File: config.mk
export PLATFORM = ihp-sg13g2
export DESIGN_NAME = cache_mem_arbiter_flat
export DESIGN_NICKNAME = d
export VERILOG_FILES = /design/src/rtl/cache_mem_arbiter_if.sv /design/src/rtl/cache_mem_arbiter.sv /design/src/flat_wrapper.sv
export SDC_FILE = /design/constraint.sdc
export NUM_CORES = 1
export LEC_CHECK = 0
export BUFFER_PORTS_ARGS = -buffer_cell sg13g2_buf_4
export CAP_MARGIN = 20
export CORE_UTILIZATION = 33
export CTS_BUF_LIST = sg13g2_buf_4 sg13g2_buf_8 sg13g2_buf_16
export CTS_CLUSTER_SIZE = 7
export DETAILED_ROUTE_END_ITERATION = 7
export PLACE_DENSITY = 0.65
export SLEW_MARGIN = 20
export SYNTH_ARGS = -nofsm -noshare
export SYNTH_HDL_FRONTEND = slang
export SYNTH_SLANG_ARGS = --single-unit
File: constraint.sdc
create_clock -name clk -period 2.5 [get_ports clk]
set_clock_uncertainty 0.15 [all_clocks]
set_input_delay 0.25 -clock clk [delete_from_list [all_inputs] [get_ports clk]]
set_output_delay 0.25 -clock clk [all_outputs]
set_load 0.01 [all_outputs]
File: src/rtl/cache_mem_arbiter_if.sv
// Cache-side and memory-side signals of the I/D line-fill arbiter.
interface cache_mem_arbiter_if #(
    parameter int BEAT_W = 64
);
    logic              i_pmem_read;
    logic [31:0]       i_pmem_address;
    logic [255:0]      i_pmem_rdata;
    logic              i_pmem_resp;
    logic              d_pmem_read;
    logic              d_pmem_write;
    logic [31:0]       d_pmem_address;
    logic [255:0]      d_pmem_wdata;
    logic [255:0]      d_pmem_rdata;
    logic              d_pmem_resp;
    logic              mem_read;
    logic              mem_write;
    logic [31:0]       mem_address;
    logic [BEAT_W-1:0] mem_burst_o;
    logic [BEAT_W-1:0] mem_burst_i;
    logic              mem_resp;

    modport slave (
        input  i_pmem_read, i_pmem_address,
        input  d_pmem_read, d_pmem_write,
        input  d_pmem_address, d_pmem_wdata,
        input  mem_burst_i, mem_resp,
        output i_pmem_rdata, i_pmem_resp,
        output d_pmem_rdata, d_pmem_resp,
        output mem_read, mem_write,
        output mem_address, mem_burst_o
    );

    modport master (
        output i_pmem_read, i_pmem_address,
        output d_pmem_read, d_pmem_write,
        output d_pmem_address, d_pmem_wdata,
        output mem_burst_i, mem_resp,
        input  i_pmem_rdata, i_pmem_resp,
        input  d_pmem_rdata, d_pmem_resp,
        input  mem_read, mem_write,
        input  mem_address, mem_burst_o
    );
endinterface

File: src/rtl/cache_mem_arbiter.sv
// Arbitrates I-cache fills and D-cache fills/writebacks onto one
// burst memory port; D-side has fixed priority.
module cache_mem_arbiter #(
    parameter int BEAT_W = 64,
    parameter int BEATS  = 4
) (
    input logic                clk,
    input logic                rst,
    cache_mem_arbiter_if.slave bus
);
    localparam int LINE_W = BEAT_W * BEATS;
    localparam int CNT_W  = (BEATS > 1) ? $clog2(BEATS) : 1;

    typedef enum logic [1:0] {IDLE, READ, WRITE, DONE} state_t;

    state_t            state;
    state_t            state_n;
    logic [CNT_W-1:0]  cnt;
    logic              owner_d;
    logic [31:0]       addr;
    logic [LINE_W-1:0] wdata;
    logic [LINE_W-1:0] line;
    logic              d_req;
    logic              last_beat;

    assign d_req     = bus.d_pmem_read || bus.d_pmem_write;
    assign last_beat = bus.mem_resp && (int'(cnt) == BEATS - 1);

    always_ff @(posedge clk) begin
        if (!rst) begin
            state   <= IDLE;
            cnt     <= '0;
            owner_d <= 1'b0;
            addr    <= '0;
            wdata   <= '0;
            line    <= '0;
        end else begin
            state <= state_n;
            case (state)
                IDLE: begin
                    if (d_req) begin
                        owner_d <= 1'b1;
                        addr    <= bus.d_pmem_address;
                        wdata   <= bus.d_pmem_wdata;
                    end else if (bus.i_pmem_read) begin
                        owner_d <= 1'b0;
                        addr    <= bus.i_pmem_address;
                    end
                end
                READ: begin
                    if (bus.mem_resp) begin
                        line[BEAT_W*int'(cnt) +: BEAT_W] <= bus.mem_burst_i;
                        cnt <= last_beat ? '0 : cnt + 1'b1;
                    end
                end
                WRITE: begin
                    if (bus.mem_resp)
                        cnt <= last_beat ? '0 : cnt + 1'b1;
                end
                default: ;
            endcase
        end
    end

    // A simultaneous read+write from D is a writeback; the fill follows later.
    always_comb begin
        state_n = state;
        case (state)
            IDLE: begin
                if (bus.d_pmem_write)
                    state_n = WRITE;
                else if (bus.d_pmem_read || bus.i_pmem_read)
                    state_n = READ;
            end
            READ, WRITE: begin
                if (last_beat)
                    state_n = DONE;
            end
            DONE:    state_n = IDLE;
            default: state_n = IDLE;
        endcase
    end

    // Outputs are forced low while reset is held, even before the reset edge.
    always_comb begin
        bus.mem_read     = 1'b0;
        bus.mem_write    = 1'b0;
        bus.mem_address  = '0;
        bus.mem_burst_o  = '0;
        bus.i_pmem_resp  = 1'b0;
        bus.d_pmem_resp  = 1'b0;
        bus.i_pmem_rdata = '0;
        bus.d_pmem_rdata = '0;
        if (rst) begin
            bus.mem_read     = (state == READ);
            bus.mem_write    = (state == WRITE);
            bus.i_pmem_resp  = (state == DONE) && !owner_d;
            bus.d_pmem_resp  = (state == DONE) && owner_d;
            bus.i_pmem_rdata = line;
            bus.d_pmem_rdata = line;
            if (state == READ || state == WRITE)
                bus.mem_address = addr & ~32'h1F;
            if (state == WRITE)
                bus.mem_burst_o = wdata[BEAT_W*int'(cnt) +: BEAT_W];
        end
    end
endmodule

File: src/flat_wrapper.sv
// flat-port wrapper written by rule: the top's interface ports become plain ports
module cache_mem_arbiter_flat 
#(
    parameter int BEAT_W = 64,
    parameter int BEATS  = 4
)
  (clk, rst, bus_i_pmem_read, bus_i_pmem_address, bus_d_pmem_read, bus_d_pmem_write, bus_d_pmem_address, bus_d_pmem_wdata, bus_mem_burst_i, bus_mem_resp, bus_i_pmem_rdata, bus_i_pmem_resp, bus_d_pmem_rdata, bus_d_pmem_resp, bus_mem_read, bus_mem_write, bus_mem_address, bus_mem_burst_o);
  cache_mem_arbiter_if #(.BEAT_W(BEAT_W)) bus_i ();
  input logic clk;
  input logic rst;
  input wire logic [$bits(bus_i.i_pmem_read)-1:0] bus_i_pmem_read;
  input wire logic [$bits(bus_i.i_pmem_address)-1:0] bus_i_pmem_address;
  input wire logic [$bits(bus_i.d_pmem_read)-1:0] bus_d_pmem_read;
  input wire logic [$bits(bus_i.d_pmem_write)-1:0] bus_d_pmem_write;
  input wire logic [$bits(bus_i.d_pmem_address)-1:0] bus_d_pmem_address;
  input wire logic [$bits(bus_i.d_pmem_wdata)-1:0] bus_d_pmem_wdata;
  input wire logic [$bits(bus_i.mem_burst_i)-1:0] bus_mem_burst_i;
  input wire logic [$bits(bus_i.mem_resp)-1:0] bus_mem_resp;
  output wire logic [$bits(bus_i.i_pmem_rdata)-1:0] bus_i_pmem_rdata;
  output wire logic [$bits(bus_i.i_pmem_resp)-1:0] bus_i_pmem_resp;
  output wire logic [$bits(bus_i.d_pmem_rdata)-1:0] bus_d_pmem_rdata;
  output wire logic [$bits(bus_i.d_pmem_resp)-1:0] bus_d_pmem_resp;
  output wire logic [$bits(bus_i.mem_read)-1:0] bus_mem_read;
  output wire logic [$bits(bus_i.mem_write)-1:0] bus_mem_write;
  output wire logic [$bits(bus_i.mem_address)-1:0] bus_mem_address;
  output wire logic [$bits(bus_i.mem_burst_o)-1:0] bus_mem_burst_o;
  assign bus_i.i_pmem_read = bus_i_pmem_read;
  assign bus_i.i_pmem_address = bus_i_pmem_address;
  assign bus_i.d_pmem_read = bus_d_pmem_read;
  assign bus_i.d_pmem_write = bus_d_pmem_write;
  assign bus_i.d_pmem_address = bus_d_pmem_address;
  assign bus_i.d_pmem_wdata = bus_d_pmem_wdata;
  assign bus_i.mem_burst_i = bus_mem_burst_i;
  assign bus_i.mem_resp = bus_mem_resp;
  assign bus_i_pmem_rdata = bus_i.i_pmem_rdata;
  assign bus_i_pmem_resp = bus_i.i_pmem_resp;
  assign bus_d_pmem_rdata = bus_i.d_pmem_rdata;
  assign bus_d_pmem_resp = bus_i.d_pmem_resp;
  assign bus_mem_read = bus_i.mem_read;
  assign bus_mem_write = bus_i.mem_write;
  assign bus_mem_address = bus_i.mem_address;
  assign bus_mem_burst_o = bus_i.mem_burst_o;
  cache_mem_arbiter #(.BEAT_W(BEAT_W), .BEATS(BEATS)) u_core (.clk(clk), .rst(rst), .bus(bus_i));
endmodule
Word-level counts from Yosys, hierarchy flattened
Cells that the tools add are included.
{"block": "classes", "n_addsub": 2, "n_eq_ne": 6, "shift": 3, "muxes": 19, "n_reduce_logical": 15}
{"operator": "bitwise mux 256 bit", "count": 1}
{"operator": "2-to-1 mux 256 bit", "count": 1}
{"operator": "variable shift 64 x 33 -> 256 bit (first input constant)", "count": 1}
{"operator": "indexed part select 256 x 9 -> 64 bit", "count": 1}
{"operator": "indexed part select 64 x 33 -> 256 bit", "count": 1}
{"operator": "2-to-1 mux 32 bit", "count": 4}
{"operator": "2-to-1 mux 64 bit", "count": 2}
{"operator": "negation 8 -> 33 bit", "count": 1}
{"operator": "AND reduction 2 bit", "count": 5}
{"operator": "2-to-1 mux 2 bit", "count": 4}
{"operator": "2-to-1 mux 1 bit", "count": 6}
{"operator": "one-hot mux 2 bit (3 select lines)", "count": 1}
{"operator": "== test 2 x 1 -> 1 bit (second input constant)", "count": 2}
{"operator": "== test 2 bit (second input constant)", "count": 2}
{"operator": "logical AND 1 bit", "count": 3}
{"operator": "logical OR 1 bit", "count": 3}
{"operator": "!= test 3 x 2 -> 1 bit (second input constant)", "count": 1}
{"operator": "adder 2 x 1 -> 2 bit (second input constant)", "count": 1}
{"operator": "logical NOT 2 bit", "count": 1}
{"operator": "!= test 2 x 1 -> 1 bit (second input constant)", "count": 1}
{"operator": "nonzero test 2 bit", "count": 1}
{"operator": "OR reduction 2 bit", "count": 1}
{"operator": "logical NOT 1 bit", "count": 1}
{"block": "word_totals", "ff_bits": 549, "in_bits": 390, "output_inout_bits": 612, "wordCells": 51}

Logic depth before layout (Yosys ltp)
Gate-level depths: netlist of run 1.
{"block": "depth", "depth_word": 4, "ltp_mapped": 9, "mapped_depth_nobuf": 4}

Worst setup path after synthesis of run 1
No wires, ideal clock.
{"block": "synth_timing", "path_type": "input to register", "startpoint": "in bus_d_pmem_write", "endpoint": "reg u_core.wdata[192]", "setup_ns": 0.128, "t_arrival_ns": 0.982, "required_time_ns": 2.222, "path_slack_ns": 1.239, "path_stages": 9, "n_path_buf": 5, "cell_sequence": "buf_4 -> nor2_2 -> buf_16 -> nor2b_2 -> buf_16 -> buf_16 -> buf_16 -> nand2b_2 -> a21oi_2"}
{"block": "synth_via", "elab_chain_cells": 2}
{"item": "start: declaration", "line_no": "flat_wrapper.sv:14", "text": "input wire logic [$bits(bus_i.d_pmem_write)-1:0] bus_d_pmem_write;"}
{"item": "logical OR 1 bit", "line_no": "cache_mem_arbiter.sv:26", "text": "assign d_req = bus.d_pmem_read || bus.d_pmem_write;"}
{"item": "AND reduction 2 bit (no source line)"}
{"item": "end signal: assignment", "line_no": "cache_mem_arbiter.sv:44", "text": "wdata <= bus.d_pmem_wdata;"}
{"item": "end: declaration", "line_no": "cache_mem_arbiter.sv:21", "text": "logic [LINE_W-1:0] wdata;"}
No other way between the ends.
A chain may end at the register's enable or synchronous reset.

Final worst setup path of run 1
{"block": "layout_timing", "startpoint": "in bus_d_pmem_write", "endpoint": "reg u_core.addr[20]"}
{"block": "layout_via", "elab_chain_cells": 3, "elab_cells_between_ends": 4, "cone_classes": "1 x mux; 3 x reduce/logical"}
{"item": "logical OR 1 bit *", "line_no": "cache_mem_arbiter.sv:26"}
{"item": "nonzero test 2 bit (no source line)"}
{"item": "AND reduction 2 bit (no source line)"}
{"item": "end signal: assignment", "line_no": "cache_mem_arbiter.sv:43", "text": "addr <= bus.d_pmem_address;"}
{"item": "end signal: assignment", "line_no": "cache_mem_arbiter.sv:47", "text": "addr <= bus.i_pmem_address;"}
{"item": "end: declaration", "line_no": "cache_mem_arbiter.sv:20", "text": "logic [31:0] addr;"}
Mark *: on every way between the ends. The rest lies on a longest branch, timed or not.

==> summary.txt, run 1 <==
Status
  – Run status: complete, but fails checks
  – Failing checks: max-fanout violations

STA
  – Hold slack final: 0.08155 ns
  – Period utilisation layout: 0.8853
  – Fmax: 0.4518 GHz
  – Pins Over Slew Limit: 0
  – Max-fanout violation count: 1
  – Setup Viol. Count Final: 0
  – Final min period: 2.213 ns
  – Total negative slack: 0 ns
  – RSZ-0062 raised after global routing: false
  – Slew headroom: 0.8272
  – Hold Fails Final Rpt: 0
  – Worst-margin pin slew: 0.4332 ns

Worst setup path
  – Cell family with most CP delay: buffers and inverters
  – R2r setup slk: 0.62 ns
  – Worst Path Required: 2.56 ns
  – Crit path DAT: 2.28 ns
  – Setup crit end: u_core.addr[20]
  – Crit path cell chain: dlygate4sd3_1 -> buf_4 -> nor2_2 -> buf_1 -> buf_1 -> buf_1 -> mux2_1 -> dlygate4sd3_1 -> nor2_1 -> nor2_1
  – RR Endpoint: u_core.wdata[228]
  – Critical path's most frequent cell: buf_1
  – CP max-delay cell: dlygate4sd3_1
  – Critical Path Start: bus_d_pmem_write
  – Crit path depth: 10
  – Slowest stage delay, CP: 0.42 ns
  – Type of origin of the critical path: primary input
  – Buf/Inv on CP: 6
  – Critical Path Fanout Max: 8
  – Reg2Reg Depth: 7
  – Crit end category: register
  – Crit Path Category: in2reg
  – Origin of the critical flop-to-flop path: u_core.state[0]

Floorplan
  – Tap Cells: 0
  – Num ports: 1002
  – Initial core utilization: 0.3335
  – Die width: 443.4 um
  – Core area: 165000 um2
  – Die Ht: 443.4 um
  – Full die area: 196600 um2
  – Row count: 107

Synthesis
  – Top-area cell type share of the netlist area: 0.4843
  – Simple-Gate Fraction of Synth Area: 0.2252
  – Xor and xnor area share after synthesis: 0.0007913
  – Seq/Total Area, Yosys: 0.4843
  – #FFs+latches synth: 544
  – Area leader, netlist: dfrbpq_1
  – Ys Warns: 1
  – Largest family of logic cells by synthesized area: simple AND/OR/NAND/NOR gates
  – Post-Syn Instances: 2934
  – Syn_area_per_cell: 18.76 um2
  – Top post-synthesis cells by area: dfrbpq_1, a21oi_2, nand2b_2
  – Cell area after synthesis: 55030 um2
  – Post-synthesis compound-gate area fraction: 0.1144
  – Mux share of post-synthesis cell area: 0.05322
  – Netlist cell types: 30

GRT
  – First-pass GRT wire length: 223000 um
  – Pin count of the biggest net entering global routing: 17
  – Via count of the first global-routing pass: 25970
  – GRT Residual Overflow: 0
  – Total Routing Usage GR: 0.1017
  – Initial antenna violation count: 4

Layout
  – Share of cells above drive strength 1: 0.3881
  – Non-filler cells, final: 4794
  – Layout area overhead: 44.85%
  – Final nets: 5182
  – Most frequent cells in the layout: buf_4, dfrbpq_1, tiehi
  – Most common cell after layout, fill and taps aside: buf_4

Routing
  – DR vias/cell: 5.161
  – Vias: 24740
  – DRT Wirelength: 159300 um
  – DR WL/cell: 33.23 um
  – Drt drc: 0
  – DR iter-0 viols: 1302
  – Drt pass-1 iters: 5
  – DRT antenna net count: 0

Job
  – Max Cap Violations: 0

Clock network
  – TritonCTS clock tree: done
  – CTS Root Cell: buf_16
  – CTS max path bufs: 3
  – H-Tree Depth: 4
  – Skew-Pair Late Insertion Delay: 0.33 ns
  – Setup Buffers After CTS: 0
  – CTS resizes: 0
  – Clock sink count: 544
  – Total CTS buffers: 95
  – Clock-pin slew on the worst setup and hold paths: 0.02 ns

Place
  – Port bufs: 986
  – Inst Count DP: 4341
  – Gpl congestion: 0.5951
  – DP Wirelength: 130200 um

Pwr
  – Leakage: 6086 nW
  – Max IR drop VDD: 13.31 mV
  – Design Power: 0.02407 W
  – Power Density: 302.0 nW/um2

Worst hold path
  – Hold Crit Class: in2reg
through the flow:
step | utilization | setup slack [ns] | instance area (um2)
2_1_floorplan | - | 1.239 | 59000
3_3_place_gp | 0.4213 | 0.5375 | 69520
3_5_place_dp | 0.4213 | 0.5381 | 69520
4_1_cts | 0.4830 | 0.2100 | 79710
5_1_grt | 0.4830 | 0.1043 | 79710
6_report | 0.4830 | 0.2866 | 79710
timing repair:
| action | CTS | global route |
|---|---|---|
| hold buffers | 354 | 0 |
| hold endpoints to repair | 492 | 0 |
| endpoints found under the setup margin | 0 | 0 |
cell families (layout without fill, tap and decap cells):
group	count (synthesis)	count (layout)
DFF	544	544
buffers and inverters	491	1803
and+or+nand+nor	1259	1259
AOI/OAI and AO/OA	544	544
muxes	91	91
xor gates and xnor gates	3	3
other	2	550
worst reg2reg max path, stage delays in order, from the launching register on:
cell,delay (ns)
dfrbpq_1,0.23
nor2_2,0.11
nor2b_2,0.38
buf_4,0.24
buf_1,0.15
buf_1,0.26
nand2_2,0.15
a21oi_2,0.08
routing by layer:
| layer | track usage | wire (um) |
|---|---|---|
| Metal2 | 0.2457 | 84250 |
| Metal3 | 0.1661 | 71740 |
| Metal4 | 0.001986 | 3294 |
| Metal5 | 0 | 33 |
synthesized netlist by cell type:
library cell,n
a21oi_1,9
inv_1,5
xor2_1,3
nor2_1,58
or2_1,1
nor2b_1,65
nand2_1,329
mux2_1,27
buf_4,44
nand2_2,249
nor2b_2,2
nand2b_2,220
o21ai_1,285
nand3b_1,1
tielo,1
nand3_1,2
mux4_1,64
buf_16,56
nand2b_1,39
buf_2,52
dfrbpq_1,544
a21oi_2,249
a221oi_1,1
buf_8,37
nor3_1,3
tiehi,1
and2_1,284
nor2_2,3
nand4_1,3
buf_1,297
registers in the layout, summed over array words and instances (netlist names):
register        count
u_core.state        2
u_core.line       256
u_core.owner_d      1
u_core.wdata      256
u_core.addr        27
u_core.cnt          2
layout make-up:
| cell class | count | area, um2 |
|---|---|---|
| sequential | 544 | 26650 |
| antenna | 1 | 5.443 |
| timing repair buffer | 1700 | 22980 |
| multi-input combinational | 1897 | 21660 |
| tie | 549 | 3984 |
| clock inverter | 1 | 7.258 |
| inverter | 5 | 27.22 |
| clock buffer | 97 | 4400 |
| fill | 9233 | 85310 |
worst min-delay path by stage:
| stage | slack (ns) | endpoint | depth (start not counted) | startpoint |
|---|---|---|---|---|
| 3_3_place_gp | 0.14 | u_core.wdata[36] | 2 | u_core.wdata[36] |
| 3_5_place_dp | 0.14 | u_core.wdata[63] | 2 | u_core.wdata[63] |
| 5_1_grt | 0.01 | u_core.addr[7] | 4 | bus_d_pmem_address[7] |
| 4_1_cts | 0.002 | u_core.addr[22] | 4 | bus_d_pmem_address[22] |
| 6_report | 0.08 | u_core.addr[7] | 4 | bus_d_pmem_address[7] |
| 2_1_floorplan | 0.13 | u_core.wdata[100] | 2 | u_core.wdata[100] |
where the power goes:
group          internal, W  switching, W  total, W
clock              0.00563       0.00284   0.00848
combinational      0.00177       0.00129   0.00306
sequential          0.0124      0.000169    0.0125
No activity file was read; power rests on OpenSTA's default activity.
==> run 2: changes to the inputs <==
--- a/config.mk
+++ b/config.mk
@@ -12,6 +12,7 @@
 export CTS_CLUSTER_SIZE = 7
 export DETAILED_ROUTE_END_ITERATION = 7
 export PLACE_DENSITY = 0.65
+export RECOVER_POWER = 50
 export SLEW_MARGIN = 20
 export SYNTH_ARGS = -nofsm -noshare
 export SYNTH_HDL_FRONTEND = slang
==> summary.txt, run 2 (synthesized netlist as in run 1, its figures left out) <==
Status
  – Run status: complete, but fails checks
  – Failing checks: max-fanout violations

Clock network
  – CTS max path bufs: 3
  – Cts hold-fix bufs: 354
  – TritonCTS clock tree: done
  – CTS resizes: 0
  – Clock-pin slew on the worst setup and hold paths: 0.02 ns
  – Skew-Pair Late Insertion Delay: 0.33 ns
  – Clock sink count: 544
  – H-Tree Depth: 4
  – Total CTS buffers: 95
  – Setup Buffers After CTS: 0
  – CTS Root Cell: buf_16

STA
  – Setup Viol. Count Final: 0
  – Period utilisation layout: 0.9065
  – Hold Fails Final Rpt: 0
  – Slew headroom: 0.8216
  – Max-fanout violation count: 1
  – Fmax: 0.4413 GHz
  – Pins Over Slew Limit: 0
  – Hold slack final: 0.08245 ns
  – Worst-margin pin slew: 0.4473 ns
  – Final min period: 2.266 ns
  – RSZ-0062 raised after global routing: false
  – Total negative slack: 0 ns

Routing
  – DR vias/cell: 5.165
  – DR WL Metal4: 3121 um
  – Drt pass-1 iters: 5
  – DRT antenna net count: 0
  – Vias: 24760
  – DR iter-0 viols: 1282
  – Metal3 WL: 71630 um
  – Drt drc: 0
  – DRT Wirelength: 159400 um
  – Top sig layer: Metal5
  – Metal2 Wirelength: 84550 um
  – DR WL/cell: 33.24 um

Place
  – DP Wirelength: 130200 um
  – Gpl congestion: 0.5951
  – Port bufs: 986

GRT
  – Via count of the first global-routing pass: 25970
  – Total Routing Usage GR: 0.1017
  – First-pass GRT wire length: 223000 um
  – GRT Residual Overflow: 0
  – Pin count of the biggest net entering global routing: 17
  – Initial antenna violation count: 4

Layout
  – Most frequent cells in the layout: buf_4, dfrbpq_1, tiehi
  – Biggest regs: u_core.line (256), u_core.wdata (256), u_core.addr (27)
  – Final nets: 5182
  – Most common cell after layout, fill and taps aside: buf_4
  – Layout area overhead: 42.00%
  – # fillers: 9387
  – Share of cells above drive strength 1: 0.3207
  – Register area: 26650 um2
  – Fin util: 0.4735
  – Area occupied by multi-input gates: 21610 um2

Worst setup path
  – Crit path DAT: 2.33 ns
  – Reg2Reg Depth: 8
  – R2r setup slk: 0.56 ns
  – Crit end category: register
  – Worst Path Required: 2.56 ns
  – Crit Path Category: in2reg
  – Critical Path Fanout Max: 8
  – RR Endpoint: u_core.wdata[237]
  – Origin of the critical flop-to-flop path: u_core.state[0]
  – Type of origin of the critical path: primary input

Pwr
  – Power Density: 307.5 nW/um2
  – Reg power frac: 0.522
  – Sw Share: 0.1784
  – Leakage: 6105 nW
  – Comb pwr share: 0.126
  – Net Sw Power: 0.004288 W
  – Internal: 0.01974 W
  – Max IR drop VDD: 13.32 mV
  – Clock share of power: 0.353

Job
  – Max Cap Violations: 0

Floorplan
  – Core area: 165000 um2
  – Die Ht: 443.4 um
  – Tap Cells: 0
  – Row count: 107
  – Num ports: 1002
  – Initial core utilization: 0.3335
  – Full die area: 196600 um2
  – Die width: 443.4 um

Worst hold path
  – Hold Crit Class: in2reg
  – Hold EP: u_core.addr[7]
  – Hold Crit Start: bus_d_pmem_address[7]
  – Worst Hold Path Cells: 4
run 2: metrics by stage:
stage          cells  area [um2]  power (W)  worst slack, ns
6_report        4794       78140    0.02403           0.2338
5_1_grt         4794       78140    0.02469           0.1156
4_1_cts         4793       79710    0.02414           0.2100
3_5_place_dp    4341       69520    0.01529           0.5381
3_3_place_gp    4341       69520    0.01526           0.5375
2_1_floorplan   3481       59000    0.01482            1.239
run 2: metal layers:
layer,vias up,global-route usage
Metal4,6,0.001986
Metal2,11400,0.2457
Metal3,367,0.1661
Metal5,-,0
Metal1,12990,-
run 2: worst max-delay path, cell delays in order:
cell	delay [ns]
dlygate4sd3_1	0.41
buf_1	0.13
nor2_1	0.11
buf_1	0.23
buf_1	0.21
buf_1	0.26
mux2_1	0.22
dlygate4sd3_1	0.39
nor2_1	0.07
nor2_1	0.05
run 2: worst max path at each step:
stage	from	to	slack [ns]	cells after the start
detailed placement	u_core.state[0]	u_core.wdata[36]	0.54	7
global placement	u_core.state[0]	u_core.wdata[164]	0.54	7
finish	bus_d_pmem_write	u_core.addr[20]	0.23	10
floorplan	bus_d_pmem_write	u_core.wdata[192]	1.24	9
CTS	u_core.cnt[1]	bus_mem_burst_o[52]	0.21	5
global route	u_core.cnt[1]	bus_mem_burst_o[52]	0.12	5
run 2: area by class of cell:
cell class | instances | area share
timing repair buffer | 1700 | 0.2745
inverter | 5 | 0.0003483
antenna | 1 | 0.00006966
sequential | 544 | 0.3410
multi-input combinational | 1897 | 0.2766
clock inverter | 1 | 0.00009288
clock buffer | 97 | 0.05631
tie | 549 | 0.05099
run 2: power groups by stage:
stage	sequential, W	clock, W	combinational, W
2_1_floorplan	0.0126	0	0.00225
3_3_place_gp	0.0126	0	0.00264
3_5_place_dp	0.0126	0	0.00266
4_1_cts	0.0125	0.00856	0.00305
5_1_grt	0.0126	0.00888	0.00325
6_report	0.0125	0.00847	0.00302
